===== config.mk =====
export PLATFORM = asap7
export DESIGN_NAME = surf_event_merger
export DESIGN_NICKNAME = d
export VERILOG_FILES = /design/src/rtl/surf_event_merger.sv
export SDC_FILE = /design/constraint.sdc
export NUM_CORES = 1
export LEC_CHECK = 0
export ABC_AREA = 0
export BUFFER_PORTS_ARGS = -buffer_cell BUFx4_ASAP7_75t_R
export CELL_PAD_IN_SITES_DETAIL_PLACEMENT = 1
export CELL_PAD_IN_SITES_GLOBAL_PLACEMENT = 1
export CORE_MARGIN = 3
export CORE_UTILIZATION = 40
export CORNER = BC
export CTS_BUF_LIST = BUFx4_ASAP7_75t_R BUFx8_ASAP7_75t_R
export CTS_CLUSTER_SIZE = 40
export DETAILED_ROUTE_END_ITERATION = 7
export PLACE_DENSITY_LB_ADDON = 0.1
export RECOVER_POWER = 50
export SYNTH_ARGS = -nofsm -noshare
export SYNTH_HDL_FRONTEND = slang
export SYNTH_SLANG_ARGS = --single-unit

===== constraint.sdc =====
# times in ps, capacitances in fF
create_clock -name sysclk_i -period 575 [get_ports sysclk_i]
set_clock_uncertainty 5 [all_clocks]
set_input_delay 86.25 -clock sysclk_i [delete_from_list [all_inputs] [get_ports sysclk_i]]
set_output_delay 86.25 -clock sysclk_i [all_outputs]
set_load 2 [all_outputs]

===== src/rtl/surf_event_merger.sv =====
`default_nettype none
// ============================================================================
// Module   : surf_event_merger
// Brief    : Frame-granular round-robin merger of seven SURF event byte streams
//            into one AXI4-Stream, with optional source header and truncation.
// Revision : 1.0
// ============================================================================
module surf_event_merger #(
    parameter int unsigned MAX_LEN = 1024,
    parameter bit          HEADER  = 1'b1
) (
    input  logic        sysclk_i,
    input  logic        rstn_i,
    input  logic [6:0]  enable_i,
    input  logic [55:0] s_dout_tdata,
    input  logic [6:0]  s_dout_tvalid,
    input  logic [6:0]  s_dout_tlast,
    output logic [6:0]  s_dout_tready,
    output logic [7:0]  m_ev_tdata,
    output logic        m_ev_tvalid,
    input  logic        m_ev_tready,
    output logic        m_ev_tlast,
    output logic [2:0]  m_ev_tuser,
    output logic        busy_o,
    output logic        trunc_o,
    output logic [15:0] trunc_count_o
);

    localparam logic [15:0] c_CNT_LAST = 16'(MAX_LEN - 1);

    typedef enum logic [1:0] {
        ST_IDLE  = 2'd0,
        ST_HDR   = 2'd1,
        ST_PASS  = 2'd2,
        ST_DRAIN = 2'd3
    } state_t;

    state_t      r_state;
    logic [2:0]  r_sel;
    logic [2:0]  r_ptr;
    logic [15:0] r_cnt;
    logic        r_trunc;
    logic [15:0] r_trunc_count;

    logic [6:0]  w_req;
    logic        w_hit;
    logic [2:0]  w_hit_idx;
    logic        w_sel_valid;
    logic        w_sel_last;
    logic [7:0]  w_sel_data;
    logic        w_cnt_end;

    // (base + off) mod 7 for base in 0..6, off in 1..7
    function automatic logic [2:0] f_wrap7(input logic [2:0] base, input logic [2:0] off);
        logic [3:0] v_sum;
        v_sum = {1'b0, base} + {1'b0, off};
        return (v_sum >= 4'd7) ? 3'(v_sum - 4'd7) : v_sum[2:0];
    endfunction

    assign w_req       = enable_i & s_dout_tvalid;
    assign w_sel_valid = s_dout_tvalid[r_sel];
    assign w_sel_last  = s_dout_tlast[r_sel];
    assign w_sel_data  = s_dout_tdata[{r_sel, 3'b000} +: 8];
    assign w_cnt_end   = (r_cnt == c_CNT_LAST);

    // Search starts just after the last granted SURF so every source gets a turn
    always_comb begin
        w_hit     = 1'b0;
        w_hit_idx = 3'd0;
        for (int k = 1; k <= 7; k++) begin
            if (!w_hit && w_req[f_wrap7(r_ptr, 3'(k))]) begin
                w_hit     = 1'b1;
                w_hit_idx = f_wrap7(r_ptr, 3'(k));
            end
        end
    end

    always_comb begin
        s_dout_tready = ~enable_i;
        m_ev_tvalid   = 1'b0;
        m_ev_tdata    = 8'h00;
        m_ev_tlast    = 1'b0;
        case (r_state)
            ST_HDR: begin
                s_dout_tready[r_sel] = 1'b0;
                m_ev_tvalid          = 1'b1;
                m_ev_tdata           = 8'h80 | {5'd0, r_sel};
            end
            ST_PASS: begin
                s_dout_tready[r_sel] = m_ev_tready;
                m_ev_tvalid          = w_sel_valid;
                m_ev_tdata           = w_sel_data;
                m_ev_tlast           = w_sel_last | w_cnt_end;
            end
            ST_DRAIN: begin
                s_dout_tready[r_sel] = 1'b1;
            end
            default: ;
        endcase
    end

    assign m_ev_tuser    = r_sel;
    assign busy_o        = (r_state != ST_IDLE);
    assign trunc_o       = r_trunc;
    assign trunc_count_o = r_trunc_count;

    always_ff @(posedge sysclk_i or negedge rstn_i) begin
        if (!rstn_i) begin
            r_state       <= ST_IDLE;
            r_sel         <= 3'd0;
            r_ptr         <= 3'd6;
            r_cnt         <= 16'd0;
            r_trunc       <= 1'b0;
            r_trunc_count <= 16'd0;
        end else begin
            r_trunc <= 1'b0;
            case (r_state)
                ST_IDLE: begin
                    if (w_hit) begin
                        r_sel   <= w_hit_idx;
                        r_ptr   <= w_hit_idx;
                        r_cnt   <= 16'd0;
                        r_state <= HEADER ? ST_HDR : ST_PASS;
                    end
                end
                ST_HDR: begin
                    if (m_ev_tready) begin
                        r_state <= ST_PASS;
                    end
                end
                ST_PASS: begin
                    if (w_sel_valid && m_ev_tready) begin
                        r_cnt <= r_cnt + 16'd1;
                        // A natural end of frame wins over the length limit
                        if (w_sel_last) begin
                            r_state <= ST_IDLE;
                        end else if (w_cnt_end) begin
                            r_trunc <= 1'b1;
                            if (r_trunc_count != 16'hFFFF) begin
                                r_trunc_count <= r_trunc_count + 16'd1;
                            end
                            r_state <= ST_DRAIN;
                        end
                    end
                end
                ST_DRAIN: begin
                    if (w_sel_valid && w_sel_last) begin
                        r_state <= ST_IDLE;
                    end
                end
                default: r_state <= ST_IDLE;
            endcase
        end
    end

endmodule
`default_nettype wire


[Yosys cells after proc, flatten, opt, wreduce, memory -nomap -nowiden]
Index checks and enable logic that the tools add are counted.
Widths: inputs -> output; s select.
Cells by class
  add/sub/neg operators: 16
  bitwise gates (word level): 7
  muxes and demuxes: 60
  equality and inequality tests: 10
  reduce and logical (&&, ||, !) cells: 22
  $lt $le $gt $ge: 16
  shifts and indexed selects: 1
Operators by type and width (number)
  $shiftx 56x7->8: 1
  $mux 3: 14
  $add 16x1->16 const B: 2
  $lt 3x4->1 const B: 8
  $mux 16: 2
  $pmux 16 s2: 1
  $ge 4x3->1 const B: 7
  $bmux 1 s3: 9
  $mux 1: 22
  $pmux 7 s3: 1
  $sub 3x3->3 const B: 7
  $add 3x3->4 const B: 4
  $eq 16x10->1 const B: 1
  $ne 16x16->1 const B: 1
  $pmux 8 s2: 1
  $and 7x7->7: 2
  $not 7->7: 2
  $mux 2: 6
  $reduce_and 5->1: 2
  $logic_and 1x1->1: 9
  $add 3x2->4 const B: 2
  $ne 2x2->1 const B: 4
  $pmux 2 s4: 1
  $bwmux 7: 1
  other kinds (15): 22
Storage, ports and cells
  word-level logic and storage cells: 138
  output and inout port bits: 38
  input bits: 80
  flip-flop bits (word level): 41

[Depth between registers and ports, before layout]
Gate-level depths: netlist of the first run.
  word-level depth: 26
  depth in mapped cells: 11
  mapped depth without buffers: 8

[Worst setup path after synthesis of the first run]
OpenSTA, ideal clock, no wires.
  path kind: input to register
  start: input port enable_i[5]
  end: register r_cnt[6]
  slack: 250.1 ps
  buffers on the path: 2
  data arrival time: 305.0 ps
  setup time: 14.9 ps
  stages on the path: 10
  required time: 555.1 ps
  cell sequence: AND2x2 AO21x1 AO32x1 BUFx3 AOI22x1 AND4x1 AO31x2 AND2x2 BUFx2 AO221x1
On the way
  cells in the longest elaborated chain, start to end: 24
  elaborated cells between the ends (all ways): 36
  those cells by class: eq/ne (1); mux (21); bitwise (1); reduce/logical (13)
Ends and longest elaborated chain
  start: declaration: line 14  | input logic [6:0] enable_i,
  $and 7x7->7 *: line 60  | assign w_req = enable_i & s_dout_tvalid;
  $bmux 1 s3: line 71  | if (!w_hit && w_req[f_wrap7(r_ptr, 3'(k))]) begin
  $mux 1 (implied by the code): line 71
  $mux 1: line 71
  $logic_not 1->1: line 71
  $logic_and 1x1->1: line 71
  $mux 1: line 71
  $logic_not 1->1: line 71
  (+8 left out)
  $logic_not 1->1: line 71
  $logic_and 1x1->1: line 71
  $mux 1: line 71
  $logic_not 1->1: line 71
  $logic_and 1x1->1: line 71
  $mux 1 *: line 71
  $ne 2x2->1 (no line) *
  $reduce_and 3->1 (no line) *
  end signal: assignment: line 133  | r_cnt <= r_cnt + 16'd1;
  end: declaration: line 41  | logic [15:0] r_cnt;
Every way passes the cells marked *; elsewhere a longest branch is shown, timed or not. The select of a mux whose other input is x is not followed.
A chain may end at the register's enable or synchronous reset.

[Worst setup path after layout of the first run]
  start: register r_sel[1], in the netlist m_ev_tuser[1]
  end: output port m_ev_tdata[2]
On the way
  cells in the longest elaborated chain, start to end: 2
Ends and longest elaborated chain
  start: declaration: line 39  | logic [2:0] r_sel;
  start signal: assignment: line 120  | r_sel <= w_hit_idx;
  $shiftx 56x7->8: line 63  | assign w_sel_data = s_dout_tdata[{r_sel, 3'b000} +: 8];
  $pmux 8 s2: line 83  | case (r_state)
  end: declaration: line 19  | output logic [7:0] m_ev_tdata,
No other way between the ends.

==> Flow_metrics.wiki, run 1 <==
{| class="wikitable"
! Metric !! Value
|-
| Outcome || completed
|-
| CTS clock-pin slew for the worst setup and hold paths || 18 ps
|-
| Clock latency reported for the late side of the worst-skew pair || 42 ps
|-
| Register area share after synthesis || 0.252
|-
| Power per unit of standard cell area || 13100 nW/um2
|-
| Cell count after placement || 710
|-
| Remaining antenna violation count || 0
|-
| Multi-input gate area in the final layout || 40.8 um2
|-
| Area of the die || 334 um2
|-
| Post-Place Worst Slack || 169 ps
|-
| Hold buffer count at cts || 0
|-
| Average instance area after synthesis || 0.122 um2
|-
| Number of vias in the routed layout || 5240
|-
| Number of placement rows || 44
|-
| Level count of the clock H-tree || 2
|-
| Detail-routed via count per cell || 7.30
|-
| Leakage Power || 0.0434 uW
|-
| CP Class || reg -> out
|-
| Finished layout cell area || 75.3 um2
|-
| Area used by sequential logic in the layout || 15.2 um2
|-
| Final critical-path share of the clock period || 0.741
|-
| Slew of the pin with the lowest slew margin || 155 ps
|-
| Element type at the critical path start || register
|-
| Final estimated routing congestion in global placement || 0.557
|-
| Setup WS post-layout || 149 ps
|-
| Cell type group with the largest total delay on the critical path || flip-flops
|-
| Detail Placement HPWL || 1500 um
|-
| Initial cell density of the core || 0.415
|-
| Register-to-Register Setup Slack || 154 ps
|-
| Synth async-reset ratio || 1.00
|-
| Total wirelength of the detailed-routed design || 1820 um
|-
| Instance area after placement || 74.5 um2
|-
| Pin count of the biggest net entering global routing || 52
|-
| Number of antenna cells inserted || 0
|-
| M3 layer wire length in the routed design || 813 um
|-
| Slowest-stage cell, CP || DFFASRHQNx1_ASAP7_75t_R
|-
| IR drop worst, VDD || 2.77 mV
|-
| Height of the die || 18.3 um
|-
| Gates resized, CTS repair || 0
|-
| Remaining design rule violation count || 0
|-
| Number of synthesized register bits || 40
|-
| Beginning of the worst register-to-register path || m_ev_tuser[0]$_DFFE_PN0P_
|-
| Boundary pin count || 118
|-
| Reg-to-Reg End || trunc_count_o[15]$_DFFE_PN0P_
|-
| Setup TNS || 0 ps
|-
| Final hold viol count || 0
|-
| Worst hold slack || 35.8 ps
|-
| Count of fill cells added during filler insertion || 1049
|-
| Setup repair after global routing missed its margin || no
|-
| Number of buffers on the longest clock path || 2
|-
| GRT Residual Overflow || 0
|-
| Kind of path behind the tightest hold check || reg -> reg
|-
| Final cell count without fillers || 718
|-
| Clock Root Buffer || BUFx4_ASAP7_75t_R
|-
| Final critical delay including setup and external delays || 426 ps
|-
| Detailed Route Iter0 Violations || 133
|-
| Number of iterations in the first detailed-routing pass || 5
|-
| Slew headroom || 0.517
|-
| Max Fclk || 2350 MHz
|-
| Number of slew-limit violations in the final report || 0
|-
| Sequence of cells on the critical path || INVx1, AND2x2, AO222x2, AO21x1, AO22x1, BUFx4
|-
| Routed length on M4 || 281 um
|-
| Hold path cells || 1
|-
| Worst reg2reg path depth || 8
|-
| TritonCTS clock tree || done
|-
| Max Cap Viol || 0
|-
| M2 Routed Length || 601 um
|-
| Kind of end point of the critical path || output port
|-
| Area of the mapped netlist || 60.2 um2
|-
| Number of buffers inserted to repair setup after CTS || 0
|-
| WP data arrival || 335 ps
|-
| Wire length of the first global-routing pass || 2770 um
|-
| Worst endpoint required time || 484 ps
|-
| Number of warnings issued by yosys || 1
|-
| Fin nets || 709
|-
| Biggest cell delay along the critical path || 98 ps
|-
| IO buf count || 117
|-
| Count of distinct cell types in the synthesized netlist || 40
|-
| Final setup violation count || 0
|-
| Fraction of final layout cells sized beyond drive strength 1 || 0.413
|-
| Core area || 145 um2
|-
| Via count of the first global-routing pass || 5187
|-
| Die boundary width || 18.3 um
|-
| Clock buffer count from CTS || 5
|-
| Clock Sink Count || 40
|-
| Final routed wire length divided by cell count || 2.53 um
|-
| Synthesis-to-finish area growth || 25.0%
|-
| Synthesized netlist cell count || 492
|-
| Beginning of the worst hold path || trunc_count_o[15]$_DFFE_PN0P_
|-
| Maximum fanout along the worst path || 24
|-
| Total global routing track utilization || 0.0635
|-
| Worst min-delay path endpoint || trunc_count_o[15]$_DFFE_PN0P_
|-
| Number of buffer and inverter instances along the worst setup path || 2
|-
| Dominant synthesized flop cell || DFFASRHQNx1_ASAP7_75t_R
|}
-- worst max-delay path by stage --
stage	slack (ps)	start	endpoint	cells past startpoint
finish	149	m_ev_tuser[1]$_DFFE_PN0P_	m_ev_tdata[2]	6
detailed placement	169	m_ev_tuser[0]$_DFFE_PN0P_	trunc_count_o[15]$_DFFE_PN0P_	8
global route	141	m_ev_tuser[1]$_DFFE_PN0P_	m_ev_tdata[2]	6
CTS	156	m_ev_tuser[1]$_DFFE_PN0P_	m_ev_tdata[2]	6
global placement	173	m_ev_tuser[0]$_DFFE_PN0P_	trunc_count_o[15]$_DFFE_PN0P_	8
floorplan	250	enable_i[5]	r_cnt[6]$_DFFE_PN0P_	10
-- logic make-up after synthesis --
logic type | synth area share
AO/OA/AOI/OAI | 0.366
XOR/XNOR | 0.0322
adder cells (fa/ha/maj) | 0.00218
buffers and inverters | 0.0704
flip-flops | 0.252
other | 0.000726
AND/OR/NAND/NOR | 0.277
-- final cells by class --
class | instances | share of cell area
tie | 40 | 0.0232
multi-input combinational | 377 | 0.542
inverter | 44 | 0.0256
clock buffer | 7 | 0.0105
tap | 88 | 0.0341
timing repair buffer | 121 | 0.163
sequential | 40 | 0.201
clock inverter | 1 | 0.00116
-- metrics by stage --
stage	total power [uW]	utilization
final	984	0.519
after global routing	1020	0.519
after CTS	987	0.520
after detailed placement	918	0.514
after global placement	913	0.514
after floorplan	798	-
-- synthesized netlist by cell type, types with 11 or more instances --
cell                     instances  area share
AO221x1_ASAP7_75t_R             11       0.027
INVx1_ASAP7_75t_R               44       0.032
XNOR2x2_ASAP7_75t_R             11       0.029
AND2x2_ASAP7_75t_R              58       0.084
NAND2x1_ASAP7_75t_R             21       0.031
OA21x2_ASAP7_75t_R              23       0.039
AOI21x1_ASAP7_75t_R             12       0.023
OAI21x1_ASAP7_75t_R             17       0.033
NOR2x1_ASAP7_75t_R              19       0.028
BUFx2_ASAP7_75t_R               27       0.033
DFFASRHQNx1_ASAP7_75t_R         40        0.25
AND3x1_ASAP7_75t_R              28       0.041
OR3x1_ASAP7_75t_R               20       0.029
AO21x1_ASAP7_75t_R              55       0.080
AO22x1_ASAP7_75t_R              15       0.033
-- worst register-to-register path, stage by stage (launching register included) --
cell                     delay (ps)
DFFASRHQNx1_ASAP7_75t_R          46
BUFx3_ASAP7_75t_R                33
OA211x2_ASAP7_75t_R              81
OA21x2_ASAP7_75t_R               20
OR5x1_ASAP7_75t_R                75
OR4x1_ASAP7_75t_R                65
OR4x1_ASAP7_75t_R                40
OR3x2_ASAP7_75t_R                32
OAI21x1_ASAP7_75t_R              11
-- registers in the layout, indices dropped and copies added (netlist names) --
name / cells
r_state: 2
trunc_o: 1
r_cnt: 16
m_ev_tuser: 3
r_ptr: 2
trunc_count_o: 16
-- metal layers --
| metal | GRT usage | vias to the layer above | part of all wire |
|---|---|---|---|
| M6 | 0 | 0 | 0 |
| M4 | 0.0467 | 68 | 0.15 |
| M1 | - | 2030 | - |
| M2 | 0.116 | 2861 | 0.33 |
| M5 | 0.0303 | 0 | 0.068 |
| M3 | 0.119 | 281 | 0.45 |
| M7 | 0 | - | 0 |
-- cell usage in the layout, fill, tap and decap left out, types with 20 or more instances in the layout --
cell type                  n
BUFx4_ASAP7_75t_R        122
INVx1_ASAP7_75t_R         44
DFFASRHQNx1_ASAP7_75t_R   40
TIEHIx1_ASAP7_75t_R       40
AND3x1_ASAP7_75t_R        28
AND2x2_ASAP7_75t_R        58
OR3x1_ASAP7_75t_R         20
OA21x2_ASAP7_75t_R        23
NAND2x1_ASAP7_75t_R       21
AO21x1_ASAP7_75t_R        55
-- where the power goes --
part | internal [uW] | leakage, uW | switching, uW | total [uW]
Clock | 33.8 | 0.000674 | 35.1 | 68.9
Sequential | 109 | 0.00431 | 45.3 | 154
Combinational | 366 | 0.0384 | 395 | 761
Total | 508 | 0.0434 | 475 | 984
No activity file was read; power rests on OpenSTA's default activity.
==> run 2, diff against run 1 <==
ABC_AREA = 1   (was 0)
clock period = 430 ps   (was 575 ps; I/O delays follow)
==> run 2 against run 1 <==
  * Sequential power grew 19%
  * Synthesized cell count rose by 24%
  * Critical path type unchanged
  * Critical path depth is 3 higher
==> Flow_metrics.wiki, run 2 <==
{| class="wikitable"
! Metric !! Value
|-
| Leading cell type by number of instances after synthesis || INVx1_ASAP7_75t_R
|-
| Outcome || completed
|-
| Instance area after placement || 83.9 um2
|-
| Final hold viol count || 0
|-
| Slew headroom || 0.562
|-
| Clock Sink Count || 40
|-
| Maximum fanout along the worst path || 18
|-
| Pint || 723 uW
|-
| Finished layout cell area || 84.6 um2
|-
| Count of distinct cell types in the synthesized netlist || 44
|-
| Pin count of the biggest net entering global routing || 41
|-
| Number of antenna cells inserted || 0
|-
| Detail-routed via count per cell || 6.71
|-
| Kind of end point of the critical path || output port
|-
| Number of synthesized register bits || 40
|-
| Clock Root Buffer || BUFx4_ASAP7_75t_R
|-
| Share of total power in the clock network || 0.051
|-
| Register area share after synthesis || 0.220
|-
| Worst reg2reg path depth || 12
|-
| Routed length on M4 || 160 um
|-
| Hold path cells || 1
|-
| Remaining design rule violation count || 0
|-
| Element type at the critical path start || register
|-
| Fraction of final layout cells sized beyond drive strength 1 || 0.334
|-
| Power per unit of standard cell area || 19900 nW/um2
|-
| Number of placement rows || 47
|-
| Wire length of the first global-routing pass || 3140 um
|-
| Number of buffers inserted to repair setup after CTS || 0
|-
| Average instance area after synthesis || 0.113 um2
|-
| Die boundary width || 19.1 um
|-
| Setup TNS || 0 ps
|-
| Register-to-Register Setup Slack || 52 ps
|-
| Start point of the critical path || m_ev_tuser[0]$_DFFE_PN0P_
|-
| Max Fclk || 2650 MHz
|-
| Total global routing track utilization || 0.0671
|-
| Beginning of the worst hold path || trunc_count_o[9]$_DFFE_PN0P_
|-
| Kind of path behind the tightest hold check || reg -> reg
|-
| Via count of the first global-routing pass || 5556
|-
| Number of iterations in the first detailed-routing pass || 3
|-
| Detail Placement HPWL || 1740 um
|-
| IO buf count || 117
|-
| Slew of the pin with the lowest slew margin || 140 ps
|-
| Commonest non-fill, non-tap cells in the layout || BUFx4_ASAP7_75t_R, INVx1_ASAP7_75t_R, NAND2x1_ASAP7_75t_R
|-
| Post-synth top area cell || DFFASRHQNx1_ASAP7_75t_R
|-
| Share of Yosys cell area claimed by the top area cell type || 0.220
|-
| Final routed wire length divided by cell count || 2.44 um
|-
| Clock buffer count from CTS || 5
|-
| IR drop worst, VDD || 4.53 mV
|-
| CP Class || reg -> out
|-
| Detailed Route Iter0 Violations || 60
|-
| Area of the die || 366 um2
|-
| Worst endpoint required time || 361 ps
|-
| TritonCTS clock tree || done
|-
| Setup repair after global routing missed its margin || no
|-
| Final estimated routing congestion in global placement || 0.547
|-
| Reg-to-Reg End || trunc_count_o[14]$_DFFE_PN0P_
|-
| Number of buffers on the longest clock path || 2
|-
| Number of slew-limit violations in the final report || 0
|-
| Clock latency reported for the late side of the worst-skew pair || 44 ps
|-
| Final critical-path share of the clock period || 0.879
|-
| Core area || 166 um2
|-
| Max Cap Viol || 0
|-
| Final critical delay including setup and external delays || 378 ps
|-
| Switching part of the total power || 0.569
|-
| Sw Pwr || 957 uW
|-
| Most common cell after layout, fill and taps aside || BUFx4_ASAP7_75t_R
|-
| Hold buffer count at cts || 0
|-
| M3 layer wire length in the routed design || 971 um
|-
| Initial cell density of the core || 0.415
|-
| Remaining antenna violation count || 0
|-
| WP data arrival || 308 ps
|-
| Fin nets || 837
|-
| CTS clock-pin slew for the worst setup and hold paths || 19 ps
|-
| M2 Routed Length || 841 um
|-
| Final setup violation count || 0
|-
| GRT Residual Overflow || 0
|-
| Boundary pin count || 118
|-
| Biggest area contributors in the synthesized netlist || DFFASRHQNx1_ASAP7_75t_R, NAND2x1_ASAP7_75t_R, NOR2x1_ASAP7_75t_R
|-
| Leakage Power || 0.0508 uW
|-
| Gates resized, CTS repair || 0
|-
| Beginning of the worst register-to-register path || m_ev_tuser[0]$_DFFE_PN0P_
|-
| Total wirelength of the detailed-routed design || 2080 um
|-
| Number of vias in the routed layout || 5721
|-
| Height of the die || 19.1 um
|-
| Area of the mapped netlist || 68.8 um2
|-
| Worst min-delay path endpoint || trunc_count_o[9]$_DFFE_PN0P_
|-
| Synth async-reset ratio || 1.00
|-
| Uppermost layer routed || M5
|-
| Level count of the clock H-tree || 2
|-
| Part of the power in registers || 0.109
|-
| Commonest cells in the synthesized netlist || INVx1_ASAP7_75t_R, NAND2x1_ASAP7_75t_R, NOR2x1_ASAP7_75t_R
|-
| Synthesis-to-finish area growth || 22.9%
|-
| Dominant synthesized flop cell || DFFASRHQNx1_ASAP7_75t_R
|-
| Synthesized netlist cell count || 608
|-
| Share of total power in combinational logic || 0.840
|-
| Number of warnings issued by yosys || 1
|}
==> run 2: cell types whose count changed after synthesis, moves of 16 or more <==
cell,delta
INVx1_ASAP7_75t_R,+45
OR3x1_ASAP7_75t_R,-19
OA21x2_ASAP7_75t_R,+25
NOR2x1_ASAP7_75t_R,+57
AND3x1_ASAP7_75t_R,-16
AOI21x1_ASAP7_75t_R,+27
NAND2x1_ASAP7_75t_R,+64
AND2x2_ASAP7_75t_R,-39
==> run 2: worst max path at each step <==
stage	to	depth (start not counted)
floorplan	r_cnt[15]$_DFFE_PN0P_	15
global placement	trunc_count_o[14]$_DFFE_PN0P_	12
detailed placement	trunc_count_o[14]$_DFFE_PN0P_	12
CTS	m_ev_tvalid	9
global route	trunc_count_o[14]$_DFFE_PN0P_	12
finish	m_ev_tvalid	9
==> run 2: through the flow <==
step	power (uW)	std cells	hold WS [ps]	setup WS (ps)	utilization
floorplan	1420	647	33.0	111	-
global placement	1590	844	35.3	66.5	0.506
detailed placement	1600	844	35.1	59.8	0.506
CTS	1690	852	26.7	53.6	0.510
global route	1750	852	37.2	38.1	0.510
finish	1680	852	35.5	52.1	0.510
==> run 2: final cells by class <==
type | instances | area (um2)
clock buffers | 5 | 0.510
flip-flops and latches | 40 | 15.2
clock inverters | 3 | 0.262
repair buffers | 126 | 12.8
well taps | 94 | 2.74
fillers | 1221 | 81.2
tie cells | 40 | 1.75
multi-input cells | 450 | 47.2
inverters | 94 | 4.21
==> run 2: worst max-delay path, stage by stage (launching register included) <==
cell,delay (ps)
DFFASRHQNx1_ASAP7_75t_R,76
INVx3_ASAP7_75t_R,37
BUFx3_ASAP7_75t_R,33
NAND2x1_ASAP7_75t_R,10
AO21x1_ASAP7_75t_R,17
AO21x1_ASAP7_75t_R,15
NAND2x1_ASAP7_75t_R,18
OR2x2_ASAP7_75t_R,20
AND2x2_ASAP7_75t_R,15
BUFx4_ASAP7_75t_R,18
==> run 2: cells by family (layout without fill, tap and decap cells) <==
| family | after synthesis | count (layout) | synth area share |
|---|---|---|---|
| buf+inv | 117 | 228 | 0.0934 |
| flops | 40 | 40 | 0.220 |
| xor+xnor | 13 | 13 | 0.0305 |
| compound gates | 195 | 195 | 0.310 |
| simple gates | 242 | 242 | 0.345 |
| other cells | 1 | 40 | 0.000635 |
==> run 2: power by group through the flow <==
stage / sequential, uW / combinational, uW / clock (uW)
after global routing: 186 / 1480 / 91.1
after floorplan: 167 / 1250 / 0
after global placement: 186 / 1410 / 0
after CTS: 183 / 1420 / 87.5
after detailed placement: 186 / 1420 / 0
final: 183 / 1410 / 86.0
==> run 2: layer usage <==
metal	vias to the layer above	global-route usage
M1	2246	-
M2	3164	0.149
M3	249	0.134
M4	62	0.0202
M5	0	0.0216
M6	0	0
M7	-	0
==> run 3, diff against run 2 <==
CELL_PAD_IN_SITES_DETAIL_PLACEMENT = unset   (was 1)
CELL_PAD_IN_SITES_GLOBAL_PLACEMENT = unset   (was 1)
PLACE_DENSITY_LB_ADDON = unset   (was 0.1)
==> run 3 against run 2 <==
  * Hold slack got worse by 0.26 ps
  * Die area did not move
  * Maximum frequency rose by 1.7%
  * Combinational power barely moved
  * Total power fell by 0.20%
  * Final area fell by 0.19%
  * Clock power rose by 8.6%
  * Sequential power fell by 9%
  * Flip-flop and latch count did not move
  * Count of clock-buffer cells in the layout rose by 2
  * Non-clock buffer count fell by 3
==> Flow_metrics.wiki, run 3 (synthesis results as in run 2) <==
{| class="wikitable"
! Metric !! Value
|-
| Number of vias in the routed layout || 5816
|-
| Height of the die || 19.1 um
|-
| Final estimated routing congestion in global placement || 0.560
|-
| Clock Sink Count || 40
|-
| Pin count of the biggest net entering global routing || 49
|-
| Count of fill cells added during filler insertion || 954
|-
| Final cell count without fillers || 849
|-
| Final critical-path share of the clock period || 0.864
|-
| Power per unit of standard cell area || 19900 nW/um2
|-
| Setup TNS || 0 ps
|-
| Kind of path behind the tightest hold check || in -> async
|-
| Reg-to-Reg End || r_cnt[3]$_DFFE_PN0P_
|-
| Part of the power in registers || 0.099
|-
| Worst endpoint required time || 454 ps
|-
| Slew of the pin with the lowest slew margin || 146 ps
|-
| Post-Place Worst Slack || 66.8 ps
|-
| Final setup violation count || 0
|-
| Element type at the critical path start || register
|-
| Clock Root Buffer || BUFx4_ASAP7_75t_R
|-
| Pint || 729 uW
|-
| Multi-input gate area in the final layout || 47.2 um2
|-
| Core area || 166 um2
|-
| Sw Pwr || 948 uW
|-
| Total wirelength of the detailed-routed design || 1950 um
|-
| CP Class || reg -> reg
|-
| Setup WS post-layout || 58.6 ps
|-
| Leakage Power || 0.0507 uW
|-
| Max Fclk || 2690 MHz
|-
| GRT Residual Overflow || 0
|-
| Share of total power in combinational logic || 0.846
|-
| Clock latency reported for the late side of the worst-skew pair || 43 ps
|-
| Start point of the critical path || m_ev_tuser[0]$_DFFE_PN0P_
|-
| Number of buffers inserted to repair setup after CTS || 0
|-
| Remaining design rule violation count || 0
|-
| Area used by sequential logic in the layout || 15.2 um2
|-
| IO buf count || 117
|-
| IR drop worst, VDD || 5.00 mV
|-
| Max Cap Viol || 0
|-
| Clock buffer count from CTS || 5
|-
| CTS clock-pin slew for the worst setup and hold paths || 18 ps
|-
| Final critical delay including setup and external delays || 371 ps
|-
| Number of slew-limit violations in the final report || 0
|-
| Commonest non-fill, non-tap cells in the layout || BUFx4_ASAP7_75t_R, INVx1_ASAP7_75t_R, NAND2x1_ASAP7_75t_R
|-
| Slew headroom || 0.544
|-
| Worst reg2reg path depth || 14
|-
| Synthesis-to-finish area growth || 22.7%
|-
| Number of antenna cells inserted || 0
|-
| Most common cell after layout, fill and taps aside || BUFx4_ASAP7_75t_R
|-
| Hold buffer count at cts || 0
|-
| Outcome || completed
|-
| Register-to-Register Setup Slack || 59 ps
|-
| Finished Core Util || 0.509
|-
| Number of iterations in the first detailed-routing pass || 2
|-
| Routed length on M4 || 161 um
|-
| WP data arrival || 395 ps
|-
| Area of the die || 366 um2
|-
| Uppermost layer routed || M5
|-
| Beginning of the worst register-to-register path || m_ev_tuser[0]$_DFFE_PN0P_
|-
| Gates resized, CTS repair || 0
|-
| Boundary pin count || 118
|-
| Setup repair after global routing missed its margin || no
|-
| Fin nets || 834
|-
| Kind of end point of the critical path || register
|-
| M3 layer wire length in the routed design || 898 um
|-
| Share of total power in the clock network || 0.056
|-
| Total global routing track utilization || 0.0621
|-
| M2 Routed Length || 726 um
|-
| Via count of the first global-routing pass || 5488
|-
| Number of placement rows || 47
|-
| Maximum fanout along the worst path || 48
|-
| Detailed Route Iter0 Violations || 71
|-
| Switching part of the total power || 0.565
|-
| Detail Placement HPWL || 1600 um
|-
| Cell count after placement || 841
|-
| TritonCTS clock tree || done
|-
| Wire length of the first global-routing pass || 2950 um
|-
| Detail-routed via count per cell || 6.85
|-
| Initial cell density of the core || 0.415
|-
| Final hold viol count || 0
|-
| Level count of the clock H-tree || 2
|-
| Number of buffers on the longest clock path || 2
|-
| Termination of the worst setup path || r_cnt[3]$_DFFE_PN0P_
|-
| Remaining antenna violation count || 0
|-
| Fraction of final layout cells sized beyond drive strength 1 || 0.331
|-
| Final routed wire length divided by cell count || 2.29 um
|-
| Die boundary width || 19.1 um
|-
| Post-route total power || 1680 uW
|}
-- run 3: worst min path at each step --
stage / to / slack [ps] / cells after the start
floorplan: trunc_count_o[9]$_DFFE_PN0P_ / 33 / 1
finish: trunc_count_o[9]$_DFFE_PN0P_ / 35 / 1
detailed placement: trunc_count_o[9]$_DFFE_PN0P_ / 36 / 1
CTS: trunc_count_o[10]$_DFFE_PN0P_ / 29 / 1
global route: trunc_count_o[9]$_DFFE_PN0P_ / 37 / 1
global placement: trunc_count_o[9]$_DFFE_PN0P_ / 34 / 1
-- run 3: area by class of cell --
cell class | instances | area share
Multi-Input combinational cell | 450 | 0.559
Sequential cell | 40 | 0.180
Timing Repair Buffer | 123 | 0.148
Inverter | 94 | 0.0499
Tap cell | 94 | 0.0325
Tie cell | 40 | 0.0207
Clock buffer | 7 | 0.00932
Clock inverter | 1 | 0.00104
-- run 3: per-stage QoR --
stage | hold WS [ps] | area [um2]
after floorplan | 33.0 | 70.6
after global placement | 34.2 | 83.6
after detailed placement | 36.0 | 83.6
after CTS | 28.9 | 84.5
after global routing | 37.5 | 84.4
final | 35.2 | 84.4
-- run 3: critical path: stages (launching register included) --
cell                     delay (ps)
DFFASRHQNx1_ASAP7_75t_R          44
BUFx6f_ASAP7_75t_R               31
XOR2x2_ASAP7_75t_R               47
AO21x2_ASAP7_75t_R               33
INVx2_ASAP7_75t_R                 8
OAI21x1_ASAP7_75t_R               8
OAI21x1_ASAP7_75t_R              11
NAND2x1_ASAP7_75t_R              11
NAND2x2_ASAP7_75t_R              15
NOR3x2_ASAP7_75t_R               19
NAND2x2_ASAP7_75t_R              13
OAI21x1_ASAP7_75t_R              24
NAND2x2_ASAP7_75t_R              44
NOR2x1_ASAP7_75t_R               17
NOR2x1_ASAP7_75t_R                9
-- run 3: power by group through the flow --
| stage | Clock (uW) | Combinational, uW | Sequential, uW |
|---|---|---|---|
| floorplan | 0 | 1250 | 167 |
| CTS | 95.3 | 1420 | 166 |
| detailed placement | 0 | 1420 | 168 |
| global route | 99.7 | 1480 | 167 |
| global placement | 0 | 1410 | 168 |
| finish | 93.4 | 1420 | 166 |
-- run 3: routing by layer --
layer / up-vias / track usage
M2: 3146 / 0.131
M7: - / 0
M1: 2240 / -
M5: 0 / 0.0313
M3: 349 / 0.122
M4: 81 / 0.0176
M6: 0 / 0
